$ cat src/rtl/instr_fetch_unit_pkg.sv
// Shared definitions for the instruction fetch unit: FSM states, fault codes
// and the PC alignment test.
package instr_fetch_unit_pkg;

  typedef enum logic [2:0] {
    FS_IDLE  = 3'd0,
    FS_REQ   = 3'd1,
    FS_HOLD  = 3'd2,
    FS_ADV   = 3'd3,
    FS_FAULT = 3'd4
  } fetch_state_e;

  typedef enum logic [1:0] {
    FC_NONE     = 2'b00,
    FC_MISALIGN = 2'b01,
    FC_TIMEOUT  = 2'b10
  } fault_code_e;

  // Instructions are word aligned, so only the two low PC bits matter.
  function automatic logic is_aligned(input logic [1:0] pc_low);
    return (pc_low == 2'b00);
  endfunction

endpackage

$ cat src/rtl/instr_fetch_unit_if.sv
// Memory read bus plus the decode-side valid/ready handshake.
// master = fetch unit side, slave = memory / decode side.
interface instr_fetch_unit_if #(
  parameter int DWIDTH = 32
) ();

  logic              mem_req;
  logic [DWIDTH-1:0] mem_addr;
  logic              mem_ack;
  logic [DWIDTH-1:0] mem_rdata;
  logic [DWIDTH-1:0] instr;
  logic [DWIDTH-1:0] instr_pc;
  logic              instr_valid;
  logic              instr_ready;

  modport master (
    output mem_req, mem_addr,
    input  mem_ack, mem_rdata,
    output instr, instr_pc, instr_valid,
    input  instr_ready
  );

  modport slave (
    input  mem_req, mem_addr,
    output mem_ack, mem_rdata,
    input  instr, instr_pc, instr_valid,
    output instr_ready
  );

endinterface

$ cat src/rtl/instr_fetch_unit_wait_timer.sv
// Counts unacknowledged request cycles and flags the last allowed one.
// The counter saturates instead of wrapping so a stuck bus can never look
// like a fresh transaction.
module fetch_wait_timer #(
  parameter int MAX_WAIT = 15
) (
  input  logic clk,
  input  logic reset,
  input  logic clear,
  input  logic inc,
  output logic expired
);

  localparam int CW = $clog2(MAX_WAIT + 1);
  localparam logic [CW-1:0] LAST = CW'(MAX_WAIT - 1);
  localparam logic [CW-1:0] SAT  = CW'(MAX_WAIT);

  logic [CW-1:0] count_q, count_d;

  // Next count: clear has priority, otherwise step up until saturation.
  always_comb begin
    count_d = count_q;
    if (clear) begin
      count_d = '0;
    end else if (inc && (count_q != SAT)) begin
      count_d = count_q + CW'(1);
    end
  end

  // Counter register with synchronous reset.
  always_ff @(posedge clk) begin
    if (reset) begin
      count_q <= '0;
    end else begin
      count_q <= count_d;
    end
  end

  assign expired = inc && (count_q == LAST);

endmodule

$ cat src/rtl/instr_fetch_unit.sv
// Instruction fetch unit: reads memory at the current PC, hands the word to
// decode, then strobes pc_en once so the PC controller advances exactly once
// per accepted instruction. Misaligned PCs and bus timeouts are sticky faults.
module instr_fetch_unit
  import instr_fetch_unit_pkg::*;
#(
  parameter int DWIDTH   = 32,
  parameter int MAX_WAIT = 15
) (
  input  logic              clk,
  input  logic              reset,
  input  logic              fetch_en,
  input  logic [DWIDTH-1:0] pc_value,
  output logic              pc_en,
  output logic              fault,
  output logic [1:0]        fault_code,
  instr_fetch_unit_if.master bus
);

  fetch_state_e      state_q, state_d;
  logic [DWIDTH-1:0] instr_q, instr_d;
  logic [DWIDTH-1:0] instr_pc_q, instr_pc_d;
  logic              instr_valid_q, instr_valid_d;
  logic              pc_en_q, pc_en_d;
  logic              fault_q, fault_d;
  fault_code_e       fault_code_q, fault_code_d;

  logic in_req;
  logic pc_aligned;
  logic timer_clear;
  logic timer_inc;
  logic timer_expired;

  // The timer only runs while an aligned request waits for its ack.
  assign in_req      = (state_q == FS_REQ);
  assign pc_aligned  = is_aligned(pc_value[1:0]);
  assign timer_inc   = in_req && pc_aligned && !bus.mem_ack;
  assign timer_clear = !in_req || bus.mem_ack;

  fetch_wait_timer #(
    .MAX_WAIT (MAX_WAIT)
  ) u_wait_timer (
    .clk     (clk),
    .reset   (reset),
    .clear   (timer_clear),
    .inc     (timer_inc),
    .expired (timer_expired)
  );

  // Bus drive and next-state logic; the ack check comes before the timeout
  // so an ack on the last allowed cycle still completes the fetch.
  always_comb begin
    state_d       = state_q;
    instr_d       = instr_q;
    instr_pc_d    = instr_pc_q;
    instr_valid_d = instr_valid_q;
    pc_en_d       = pc_en_q;
    fault_d       = fault_q;
    fault_code_d  = fault_code_q;
    bus.mem_req   = 1'b0;
    bus.mem_addr  = '0;
    case (state_q)
      FS_IDLE: begin
        if (fetch_en) begin
          state_d = FS_REQ;
        end
      end
      FS_REQ: begin
        bus.mem_addr = pc_value;
        bus.mem_req  = pc_aligned;
        if (!pc_aligned) begin
          state_d      = FS_FAULT;
          fault_d      = 1'b1;
          fault_code_d = FC_MISALIGN;
        end else if (bus.mem_ack) begin
          state_d       = FS_HOLD;
          instr_d       = bus.mem_rdata;
          instr_pc_d    = pc_value;
          instr_valid_d = 1'b1;
        end else if (timer_expired) begin
          state_d      = FS_FAULT;
          fault_d      = 1'b1;
          fault_code_d = FC_TIMEOUT;
        end
      end
      FS_HOLD: begin
        if (bus.instr_ready) begin
          state_d       = FS_ADV;
          instr_valid_d = 1'b0;
          pc_en_d       = 1'b1;
        end
      end
      FS_ADV: begin
        pc_en_d = 1'b0;
        state_d = fetch_en ? FS_REQ : FS_IDLE;
      end
      FS_FAULT: begin
        state_d = FS_FAULT;
      end
      default: begin
        state_d = FS_IDLE;
      end
    endcase
  end

  // State and registered outputs, cleared by synchronous reset.
  always_ff @(posedge clk) begin
    if (reset) begin
      state_q       <= FS_IDLE;
      instr_q       <= '0;
      instr_pc_q    <= '0;
      instr_valid_q <= 1'b0;
      pc_en_q       <= 1'b0;
      fault_q       <= 1'b0;
      fault_code_q  <= FC_NONE;
    end else begin
      state_q       <= state_d;
      instr_q       <= instr_d;
      instr_pc_q    <= instr_pc_d;
      instr_valid_q <= instr_valid_d;
      pc_en_q       <= pc_en_d;
      fault_q       <= fault_d;
      fault_code_q  <= fault_code_d;
    end
  end

  assign bus.instr       = instr_q;
  assign bus.instr_pc    = instr_pc_q;
  assign bus.instr_valid = instr_valid_q;
  assign pc_en           = pc_en_q;
  assign fault           = fault_q;
  assign fault_code      = fault_code_q;

endmodule
$ cat src/flat_wrapper.sv
// flat-port wrapper written by rule: the top's interface ports become plain ports
module instr_fetch_unit_flat import instr_fetch_unit_pkg::*;
#(
  parameter int DWIDTH   = 32,
  parameter int MAX_WAIT = 15
)
  (clk, reset, fetch_en, pc_value, pc_en, fault, fault_code, bus_mem_req, bus_mem_addr, bus_mem_ack, bus_mem_rdata, bus_instr, bus_instr_pc, bus_instr_valid, bus_instr_ready);
  instr_fetch_unit_if #(.DWIDTH(DWIDTH)) bus_i ();
  input  logic clk;
  input  logic reset;
  input  logic fetch_en;
  input  logic [DWIDTH-1:0] pc_value;
  output logic pc_en;
  output logic fault;
  output logic [1:0] fault_code;
  output wire logic [$bits(bus_i.mem_req)-1:0] bus_mem_req;
  output wire logic [$bits(bus_i.mem_addr)-1:0] bus_mem_addr;
  input wire logic [$bits(bus_i.mem_ack)-1:0] bus_mem_ack;
  input wire logic [$bits(bus_i.mem_rdata)-1:0] bus_mem_rdata;
  output wire logic [$bits(bus_i.instr)-1:0] bus_instr;
  output wire logic [$bits(bus_i.instr_pc)-1:0] bus_instr_pc;
  output wire logic [$bits(bus_i.instr_valid)-1:0] bus_instr_valid;
  input wire logic [$bits(bus_i.instr_ready)-1:0] bus_instr_ready;
  assign bus_mem_req = bus_i.mem_req;
  assign bus_mem_addr = bus_i.mem_addr;
  assign bus_i.mem_ack = bus_mem_ack;
  assign bus_i.mem_rdata = bus_mem_rdata;
  assign bus_instr = bus_i.instr;
  assign bus_instr_pc = bus_i.instr_pc;
  assign bus_instr_valid = bus_i.instr_valid;
  assign bus_i.instr_ready = bus_instr_ready;
  instr_fetch_unit #(.DWIDTH(DWIDTH), .MAX_WAIT(MAX_WAIT)) u_core (.clk(clk), .reset(reset), .fetch_en(fetch_en), .pc_value(pc_value), .pc_en(pc_en), .fault(fault), .fault_code(fault_code), .bus(bus_i));
endmodule
$ cat config.mk
export PLATFORM = asap7
export DESIGN_NAME = instr_fetch_unit_flat
export DESIGN_NICKNAME = d
export VERILOG_FILES = /design/src/rtl/instr_fetch_unit_pkg.sv /design/src/rtl/instr_fetch_unit_if.sv /design/src/rtl/instr_fetch_unit_wait_timer.sv /design/src/rtl/instr_fetch_unit.sv /design/src/flat_wrapper.sv
export SDC_FILE = /design/constraint.sdc
export NUM_CORES = 1
export LEC_CHECK = 0
export BUFFER_PORTS_ARGS = -buffer_cell BUFx2_ASAP7_75t_R
export CORE_ASPECT_RATIO = 1.25
export CORE_MARGIN = 1
export CORE_UTILIZATION = 30
export CORNER = BC
export CTS_CLUSTER_DIAMETER = 8
export DETAILED_ROUTE_END_ITERATION = 10
export PLACE_DENSITY = 0.65
export SLEW_MARGIN = 20
export SYNTH_ARGS = -nofsm -noshare
export SYNTH_HDL_FRONTEND = slang
export SYNTH_SLANG_ARGS = --single-unit
$ cat constraint.sdc
# times in ps, capacitances in fF
create_clock -name clk -period 228 [get_ports clk]
set_input_delay 57 -clock clk [delete_from_list [all_inputs] [get_ports clk]]
set_output_delay 57 -clock clk [all_outputs]
set_load 0.5 [all_outputs]
# After elaboration in Yosys (flattened, before gate mapping)

Cells that the tools add are included.

Register bits after elaboration: 76
Latch bits: 0
RAM bits: 0
Bits in read-only memories: 0
Output and inout bits: 102
Logic and storage cells: 60
Memories: 0

Add/subtract/negate cells: 1
Multipliers: 0
Divide/modulo/power cells: 0
Magnitude comparators: 0
Equal/unequal tests: 13
Shifts and indexed selects: 0
Mux-type cells: 21
Bitwise gates (word level): 0
Reduce and logical (&&, ||, !) cells: 17

Operator list:

| cell                                                            | count |
|---|---|
| 32-bit 2-to-1 mux                                               | 1 |
| 3-bit 2-to-1 mux                                                | 5 |
| 3-bit case mux with 5 select lines                              | 1 |
| 2-bit inequality test, second input constant                    | 6 |
| 1-bit 2-to-1 mux                                                | 9 |
| 3-bit AND reduction                                             | 3 |
| 4-bit inequality test, second input constant                    | 2 |
| 3-bit by 2-bit == test with 1-bit output, second input constant | 2 |
| 2-bit 2-to-1 mux                                                | 3 |
| 4-bit by 1-bit adder with 4-bit output, second input constant   | 1 |
| 4-bit == test, second input constant                            | 1 |
| 1-bit logical AND                                               | 4 |
| 1-bit case mux with 2 select lines                              | 2 |
| 4-bit AND reduction                                             | 1 |
| 2-bit nonzero test                                              | 2 |
| 3-bit by 1-bit == test with 1-bit output, second input constant | 1 |
| 3-bit == test, second input constant                            | 1 |
| 3-bit logical NOT                                               | 1 |
| 1-bit logical NOT                                               | 2 |
| 2-bit logical NOT                                               | 1 |
| 2-bit AND reduction                                             | 1 |
| 2-bit OR reduction                                              | 1 |
| 1-bit logical OR                                                | 1 |

# Logic depth before layout (Yosys ltp)

Gate-level depths: netlist of the first run.

Depth after elaboration: 8
Depth in mapped cells: 7

# By module

From an unflattened synthesis of the first run, not the netlist that was laid out.

Cell total of the unflattened synthesis: 392
Area total of the unflattened synthesis: 50.316 um^2

By module, submodules not included:

| module           | times used | cells an instance | area an instance (um^2) | sequential area each (um^2) |
|---|---|---|---|---|
| instr_fetch_unit | 1          | 369               | 47.487                  | 20.995 |
| fetch_wait_timer | 1          | 23                | 2.829                   | 1.166 |

# Worst setup path after synthesis of the first run

OpenSTA, ideal clock, no wires.

Path kind: input -> register
Start: input port pc_value[0]
End: register u_core.instr_q[0], in the netlist u_core.bus.instr[0]
Setup time: 10.1 ps
Arrival time: 187.6 ps
Required time: 217.9 ps
Path slack: 30.3 ps
Stages on the path: 6
Path buffers: 2
Cell sequence: OR2x2 OR5x1 BUFx6f BUFx12f OR2x2 OA211x2

Longest elaborated chain between the ends: 2

RTL lines:

| what                          | line                       | source |
|---|---|---|
| start, declared               | flat_wrapper.sv:12         | `input logic [DWIDTH-1:0] pc_value;` |
| 2-bit logical NOT             | instr_fetch_unit_pkg.sv:21 | `return (pc_low == 2'b00);` |
| 3-bit AND reduction (no line) | --                         |  |
| end signal, assigned          | instr_fetch_unit.sv:118    | `instr_q <= instr_d;` |
| end, declared                 | instr_fetch_unit.sv:21     | `logic [DWIDTH-1:0] instr_q, instr_d;` |

No other way between the ends.
A chain may end at the register's enable or synchronous reset.

# Worst setup path after layout of the first run

Start: register u_core.state_q[0]
End: output port bus_mem_addr[31]

Longest elaborated chain between the ends: 2

RTL lines:

| what                                     | line                    | source |
|---|---|---|
| start, declared                          | instr_fetch_unit.sv:20  | `fetch_state_e state_q, state_d;` |
| start signal, assigned                   | instr_fetch_unit.sv:117 | `state_q <= state_d;` |
| 3-bit by 1-bit == test with 1-bit output | instr_fetch_unit.sv:62  | `case (state_q)` |
| 32-bit 2-to-1 mux                        | instr_fetch_unit.sv:62  |  |
| end, declared                            | flat_wrapper.sv:17      | `output wire logic [$bits(bus_i.mem_addr)-1:0] bus_mem_addr;` |

No other way between the ends.

==> results of run 1 <==
-- layout by cell type, fill, tap and decap left out --
cell / count
AOI21x1: 2
OAI21x1: 1
NAND2x1: 1
INVx1: 75
AOI211x1: 2
BUFx24: 1
OA211x2: 67
BUFx4f: 3
AO22x1: 1
OR2x2: 66
INVx4: 1
INVx2: 2
OAI22x1: 1
OR5x1: 2
AND2x2: 36
DFFHQNx1: 75
BUFx12f: 2
BUFx4: 9
BUFx6f: 2
AO221x1: 3
AND5x1: 2
AND3x1: 5
BUFx2: 171
BUFx3: 11
NOR2x1: 5
AND3x4: 1
DFFHQNx2: 1
OR3x1: 8
AO21x1: 2
INVx3: 2
AOI221x1: 2
-- sequential cells by signal (all words and copies together), names as in the netlist --
register                     count
u_core.fault                     1
u_core.bus.instr_pc             32
u_core.state_q                   3
u_core.fault_code                2
u_core.u_wait_timer.count_q      4
u_core.bus.instr                32
u_core.pc_en                     1
u_core.bus.instr_valid           1
-- synth_stat cells --
cell type / n / share of area
AND2x2: 36 / 0.063
AND3x1: 6 / 0.011
AND5x1: 2 / 0.0047
AO21x1: 2 / 0.0035
AO221x1: 3 / 0.0088
AO22x1: 1 / 0.0026
AOI211x1: 2 / 0.0070
AOI21x1: 2 / 0.0047
AOI221x1: 2 / 0.0082
BUFx12f: 5 / 0.026
BUFx2: 19 / 0.028
BUFx3: 1 / 0.0018
BUFx6f: 2 / 0.0059
DFFHQNx1: 76 / 0.45
INVx1: 76 / 0.067
INVx2: 1 / 0.0012
INVx4: 1 / 0.0018
NAND2x1: 1 / 0.0018
NOR2x1: 5 / 0.0088
OA211x2: 67 / 0.16
OAI21x1: 1 / 0.0023
OAI22x1: 1 / 0.0029
OR2x2: 66 / 0.12
OR3x1: 8 / 0.014
OR5x1: 2 / 0.0047
-- worst max-delay path, delay by kind of cell (launching register included) --
family / cells / cell delay [ps]
buffers and inverters: 3 / 37
flip-flops: 1 / 42
AND/OR/NAND/NOR: 2 / 41
-- per-layer routing --
metal  vias to the layer above  wire [um]  share of wire  GRT usage
M1                        1588          -              -          -
M2                        1978        430           0.35     0.1295
M3                         247        573           0.47     0.1350
M4                         123         96          0.078    0.02364
M5                           0        125           0.10    0.04631
M6                           0          0              0          0
M7                           -          0              0          0
-- where the power goes --
part	internal [mW]	switching, mW
combinational	0.138	0.0956
clock	0.194	0.181
sequential	0.536	0.00851
-- final timing paths --
kind	slack, ps	to	cells past startpoint
hold reg to reg	37	u_core.fault	1
setup reg to reg	12	u_core.bus.instr_pc[7]	6
setup / recovery	-0.1	bus_mem_addr[31]	5
hold / removal	24	u_core.fault	2
-- repair_timing --
action / in CTS / in global routing
endpoints found under the setup margin: 33 / 33
cloned: 1 / 0
setup buffers: 3 / 0
resized for setup: 9 / 0
-- area by class of cell --
type                            count  area [um^2]  share of cell area
Sequential cell                    76        22.18              0.3367
Multi-Input combinational cell    207        21.07              0.3199
Tap cell                          104        3.033             0.04605
Timing Repair Buffer              185        14.17              0.2152
Clock buffer                       14        1.779             0.02701
Clock inverter                      2       0.1458            0.002214
Inverter                           78        3.485             0.05291
-- cells by family after synthesis --
group                  Yosys count  share of synthesized area
AOI/OAI and AO/OA               81                     0.1976
buffers and inverters          105                     0.1318
DFF                             76                     0.4463
and+or+nand+nor                126                     0.2243
-- through the flow --
stage               instances  worst slack (ps)  hold WS [ps]    util
floorplan                 388             30.34         35.35       -
global placement          646             10.76         36.46  0.3929
detailed placement        646             5.099         37.44  0.3929
CTS                       666            -3.191         22.67  0.4097
global route              666            -9.093         22.68  0.4097
finish                    666           -0.1267         24.37  0.4097
==> flow_metrics.env, run 1 <==
export IMPL_start_util=0.3090
export IMPL_fin_skew_ps=2.265
export IMPL_place_area_um2=63.15
export IMPL_die_area_um2=221.3
export IMPL_cellPowerDensity_nw_per_um2=17510
export IMPL_grtUsageTotal=0.06792
export IMPL_yosys_warnings=1
export IMPL_failed_checks="negative setup slack"
export IMPL_avgSynthCellArea_um2=0.1280
export IMPL_fill_cells=815
export IMPL_yosys_register_bits=76
export IMPL_grt_pass1_wl_um=1894
export IMPL_cts_root_buf="BUFx4"
export IMPL_ir_drop_mv=5.418
export IMPL_ys_seq_area_frac=0.4463
export IMPL_syn_to_final_growth_pct=32.62
export IMPL_num_vias=3936
export IMPL_synth_cell_types=25
export IMPL_min_period_ps=228.1
export IMPL_setup_slack_ps=-0.1267
export IMPL_num_rows=52
export IMPL_post_drt_via_cell_ratio=5.910
export IMPL_critPathLaunchType="flip-flop"
export IMPL_hp_start="reset"
export IMPL_cts_path_max_buffers=2
export IMPL_finalInstanceArea_um2=65.86
export IMPL_path_class="flip-flop to output port"
export IMPL_slowest_delay_ps=42
export IMPL_path_cells="INVx2, AND3x4, BUFx12f, AND2x2, BUFx2"
export IMPL_synth_area_um2=49.66
export IMPL_grt_max_degree=69
export IMPL_clk_pin_slew_ps=18
export IMPL_drcViolationCount=0
export IMPL_coreArea_um2=160.7
export IMPL_fmax_ghz=4.384
export IMPL_io_pins=171
export IMPL_cp_max_fo=15
export IMPL_drt_iter0_markers=110
export IMPL_cts_made_buffers=9
export IMPL_synth_fp_nets=457
export IMPL_gp_congestion=0.5399
export IMPL_dieHeight_um=16.38
export IMPL_finalHoldViolations=0
export IMPL_clk_latency_ps=46
export IMPL_hold_class="primary input to flip-flop"
export IMPL_slew_headroom=0.7224
export IMPL_critPathCaptureType="output port"
export IMPL_drive_above_1_share=0.6673
export IMPL_hpwl_um=913.3
export IMPL_nets=626
export IMPL_worst_pin_slew_ps=88.82
export IMPL_grt_pass1_vias=3953
export IMPL_status="complete, but fails checks"
export IMPL_routed_wl_um=1225
export IMPL_cts_hold_buffers=0
export IMPL_first_pass_iters=3
export IMPL_leakage_nw=46.71
export IMPL_tritoncts="built"
export IMPL_die_w_um=13.51
export IMPL_critPathLaunch="u_core.state_q[0]"
export IMPL_antennaDiodeCount=0
export IMPL_h_tree_depth=3
export IMPL_critPathRequiredTime_ps=171
export IMPL_cap_viol_max_count=0
export IMPL_wl_per_cell_um=1.839
export IMPL_crit_arrival_ps=171
export IMPL_worstReg2RegStart="u_core.state_q[0]"
export IMPL_ant_nets=0
export IMPL_drv_slew=0
export IMPL_setup_viol=1
export IMPL_synth_cells=388
export IMPL_clock_sinks=76
export IMPL_finalCritPeriodShare=1.001
export IMPL_cp_slowest_cell="DFFHQNx1"
export IMPL_grt_overflow_total=0
export IMPL_setup_tns_ps=-0.1267
export IMPL_p_total_mw=1.153
export IMPL_numPortBuffers=170
export IMPL_rsz0062_at_grt="true"
No activity file was read; power rests on OpenSTA's default activity.
==> run 2, diff against run 1 <==
SKIP_CTS_REPAIR_TIMING = 1   (was not set)
==> flow_metrics.env, run 2 (synthesis results as in run 1) <==
export IMPL_cp_slowest_cell="DFFHQNx1"
export IMPL_cts_path_max_buffers=2
export IMPL_worstReg2RegStart="u_core.state_q[1]"
export IMPL_critPathLaunch="u_core.state_q[0]"
export IMPL_final_common_cell="BUFx2"
export IMPL_cts_root_buf="BUFx4"
export IMPL_fin_skew_ps=2.206
export IMPL_leakage_nw=46.47
export IMPL_layout_common_cells="BUFx2, INVx1, DFFHQNx1, OA211x2, OR2x2"
export IMPL_post_drt_via_cell_ratio=5.923
export IMPL_num_vias=3939
export IMPL_p_total_mw=1.148
export IMPL_grt_pass1_vias=3928
export IMPL_slew_headroom=0.7243
export IMPL_path_buf_inv=3
export IMPL_slowest_delay_ps=42
export IMPL_drv_slew=0
export IMPL_path_cells="INVx2, AND3x4, BUFx6f, AND2x2, BUFx2"
export IMPL_io_pins=171
export IMPL_crit_arrival_ps=171
export IMPL_grt_max_degree=69
export IMPL_syn_to_final_growth_pct=32.21
export IMPL_gp_congestion=0.5399
export IMPL_setup_slack_ps=-0.3076
export IMPL_start_util=0.3090
export IMPL_rsz0062_at_grt="true"
export IMPL_critPathLaunchType="flip-flop"
export IMPL_cellPowerDensity_nw_per_um2=17480
export IMPL_hpwl_um=913.3
export IMPL_finalCritPeriodShare=1.001
export IMPL_r2r_setup_slack_ps=18
export IMPL_finalHoldViolations=0
export IMPL_grt_pass1_wl_um=1881
export IMPL_grtUsageTotal=0.06735
export IMPL_cap_viol_max_count=0
export IMPL_crit_path_end="bus_mem_addr[29]"
export IMPL_min_period_ps=228.3
export IMPL_clk_latency_ps=46
export IMPL_cpLargestDelayFamily="flip-flops"
export IMPL_critPathRequiredTime_ps=171
export IMPL_status="complete, but fails checks"
export IMPL_worst_pin_slew_ps=88.21
export IMPL_num_rows=52
export IMPL_drcViolationCount=0
export IMPL_first_pass_iters=2
export IMPL_cp_max_fo=14
export IMPL_failed_checks="negative setup slack"
export IMPL_ant_nets=0
export IMPL_setup_viol=4
export IMPL_dieHeight_um=16.38
export IMPL_rr_worst_depth=6
export IMPL_ir_drop_mv=5.431
export IMPL_h_tree_depth=3
export IMPL_path_class="flip-flop to output port"
export IMPL_critPathCaptureType="output port"
export IMPL_clock_sinks=76
export IMPL_fmax_ghz=4.380
export IMPL_worst_path_stages=5
export IMPL_die_area_um2=221.3
export IMPL_clk_pin_slew_ps=18
export IMPL_fill_cells=812
export IMPL_grt_overflow_total=0
export IMPL_nets=625
export IMPL_wl_per_cell_um=1.844
export IMPL_routed_wl_um=1226
export IMPL_numPortBuffers=170
export IMPL_cts_made_buffers=9
export IMPL_drt_iter0_markers=88
export IMPL_tritoncts="built"
export IMPL_hold_class="primary input to flip-flop"
export IMPL_whs_ps=24.58
export IMPL_drive_above_1_share=0.6667
export IMPL_worstReg2RegEnd="u_core.bus.instr_pc[7]"
export IMPL_coreArea_um2=160.7
export IMPL_antennaDiodeCount=0
export IMPL_die_w_um=13.51
-- run 2: area by class of cell --
type                    count  area [um^2]  area share
multi-input cells         207        21.07      0.3209
inverters                  78        3.485     0.05308
clock buffers              14        1.779     0.02709
repair buffers            184        13.97      0.2127
clock inverters             2       0.1458    0.002221
flip-flops and latches     76        22.18      0.3378
well taps                 104        3.033     0.04619
-- run 2: layer usage --
layer / wire, um / GRT usage / up-vias
M4: 98 / 0.02382 / 122
M7: 0 / 0 / -
M1: - / - / 1586
M2: 430 / 0.1272 / 1977
M6: 0 / 0 / 0
M5: 123 / 0.04593 / 0
M3: 574 / 0.1346 / 254
-- run 2: how the worst min path moves through the flow --
| stage | from | to | cells past startpoint |
|---|---|---|---|
| after global routing | reset | u_core.fault | 2 |
| after CTS | reset | u_core.fault | 2 |
| after detailed placement | u_core.fault | u_core.fault | 1 |
| after global placement | u_core.fault | u_core.fault | 1 |
| after floorplan | u_core.fault | u_core.fault | 1 |
| final | reset | u_core.fault | 2 |
-- run 2: metrics by stage --
step	worst slack (ps)	area [um^2]	std cells	TNS, ps	util
after floorplan	30.34	49.66	388	0	-
after global placement	10.76	63.15	646	0	0.3929
after detailed placement	5.099	63.15	646	0	0.3929
after CTS	-18.53	65.07	662	-475.0	0.4048
after global routing	-10.02	65.65	665	-266.7	0.4085
final	-0.3076	65.65	665	-0.6419	0.4085
-- run 2: report_power, final --
part / leakage [nW] / switching [mW] / total [mW] / internal (mW)
Sequential: 12.5 / 0.00861 / 0.545 / 0.536
Clock: 1.54 / 0.181 / 0.375 / 0.194
Combinational: 32.4 / 0.0944 / 0.228 / 0.134
==> run 3, diff against run 2 <==
CORE_UTILIZATION = 25   (was 30)
PLACE_DENSITY = 0.59   (was 0.65)
==> flow_metrics.env, run 3 (synthesis results as in run 1) <==
export IMPL_status="complete, but fails checks"
export IMPL_failed_checks="negative setup slack"
export IMPL_whs_ps=25.05
export IMPL_cts_path_max_buffers=2
export IMPL_post_drt_via_cell_ratio=5.795
export IMPL_layout_common_cells="BUFx2, INVx1, DFFHQNx1, OA211x2, OR2x2"
export IMPL_grt_max_degree=69
export IMPL_final_util=0.3407
export IMPL_place_ws_ps=5.066
export IMPL_leakage_nw=47.68
export IMPL_finalHoldViolations=0
export IMPL_worst_pin_slew_ps=72.22
export IMPL_nets=625
export IMPL_critPathCaptureType="output port"
export IMPL_wl_per_cell_um=1.804
export IMPL_cts_made_buffers=9
export IMPL_antennaDiodeCount=0
export IMPL_drt_iter0_markers=76
export IMPL_die_area_um2=259.3
export IMPL_tritoncts="built"
export IMPL_clk_latency_ps=48
export IMPL_rsz0062_at_grt="true"
export IMPL_rr_worst_depth=6
export IMPL_path_class="flip-flop to output port"
export IMPL_io_pins=171
export IMPL_cp_max_fo=8
export IMPL_hold_class="primary input to flip-flop"
export IMPL_fmax_ghz=4.283
export IMPL_finalInstanceArea_um2=66.85
export IMPL_cellPowerDensity_nw_per_um2=17640
export IMPL_critPathRequiredTime_ps=171
export IMPL_final_common_cell="BUFx2"
export IMPL_fin_skew_ps=3.136
export IMPL_clk_pin_slew_ps=19
export IMPL_clock_sinks=76
export IMPL_routed_wl_um=1221
export IMPL_setup_slack_ps=-5.485
export IMPL_num_vias=3923
export IMPL_slew_headroom=0.7743
export IMPL_num_rows=58
export IMPL_critPathLaunchType="flip-flop"
export IMPL_dieHeight_um=17.76
export IMPL_grtUsageTotal=0.05710
export IMPL_wl_m3_um=589
export IMPL_drv_slew=0
export IMPL_cts_root_buf="BUFx4"
export IMPL_drcViolationCount=0
export IMPL_place_inst=657
export IMPL_ir_drop_mv=4.425
export IMPL_top_layer="M5"
export IMPL_ant_nets=0
export IMPL_gp_congestion=0.5351
export IMPL_finalCritPeriodShare=1.024
export IMPL_die_w_um=14.61
export IMPL_grt_pass1_vias=4005
export IMPL_coreArea_um2=196.2
export IMPL_grt_pass1_wl_um=1892
export IMPL_start_util=0.2531
export IMPL_drive_above_1_share=0.6667
export IMPL_hold_depth=2
export IMPL_crit_arrival_ps=176
export IMPL_setup_viol=33
export IMPL_hpwl_um=905.1
export IMPL_syn_to_final_growth_pct=34.62
export IMPL_final_cells=677
export IMPL_min_period_ps=233.5
export IMPL_wl_m2_um=437
export IMPL_place_area_um2=63.53
export IMPL_cap_viol_max_count=0
export IMPL_wl_m4_um=113
export IMPL_first_pass_iters=4
export IMPL_grt_overflow_total=0
export IMPL_numPortBuffers=170
export IMPL_h_tree_depth=3
## run 3: changes by cell type in the layout (fill, tap and decap cells not counted), sizes merged
cell  delta
INV      +2
BUF      -2
## run 3: cell type report
| cell class | instances | area [um^2] |
|---|---|---|
| Sequential cell | 76 | 22.18 |
| Multi-Input combinational cell | 207 | 21.36 |
| Tap cell | 116 | 3.383 |
| Clock buffer | 12 | 1.706 |
| Timing Repair Buffer | 184 | 14.42 |
| Clock inverter | 4 | 0.3208 |
| Fill cell | 909 | 129.3 |
| Inverter | 78 | 3.485 |
## run 3: where the power goes
| group | total, mW | internal, mW | switching (mW) |
|---|---|---|---|
| Sequential | 0.544 | 0.535 | 0.00864 |
| Combinational | 0.242 | 0.144 | 0.0977 |
| Clock | 0.393 | 0.203 | 0.191 |
| Total | 1.18 | 0.882 | 0.297 |
## run 3: path summary, 6_finish.rpt
check             slack [ps]               from                       to
setup / recovery          -5  u_core.state_q[0]          bus_mem_addr[5]
setup reg to reg          32  u_core.state_q[1]  u_core.bus.instr_pc[13]
hold / removal            25              reset             u_core.fault
hold reg to reg           38       u_core.fault             u_core.fault
## run 3: per-layer routing
layer  up-vias  global-route usage
M7           -                   0
M3         229              0.1170
M4         118             0.02770
M2        1990              0.1072
M6           0                   0
M1        1586                   -
M5           0             0.02774
## run 3: metrics by stage
stage / TNS, ps / power [mW]
after floorplan: 0 / 0.6942
after global placement: 0 / 0.7804
after detailed placement: 0 / 0.7816
after CTS: -484.0 / 1.165
after global routing: -438.6 / 1.216
final: -140.0 / 1.180
## run 3: critical path, cell delays in order, from the launching register on
cell and delay, ps:
DFFHQNx1 42, INVx2 12, AND3x4 27, BUFx12f 16, AND2x4 16, BUFx3 11
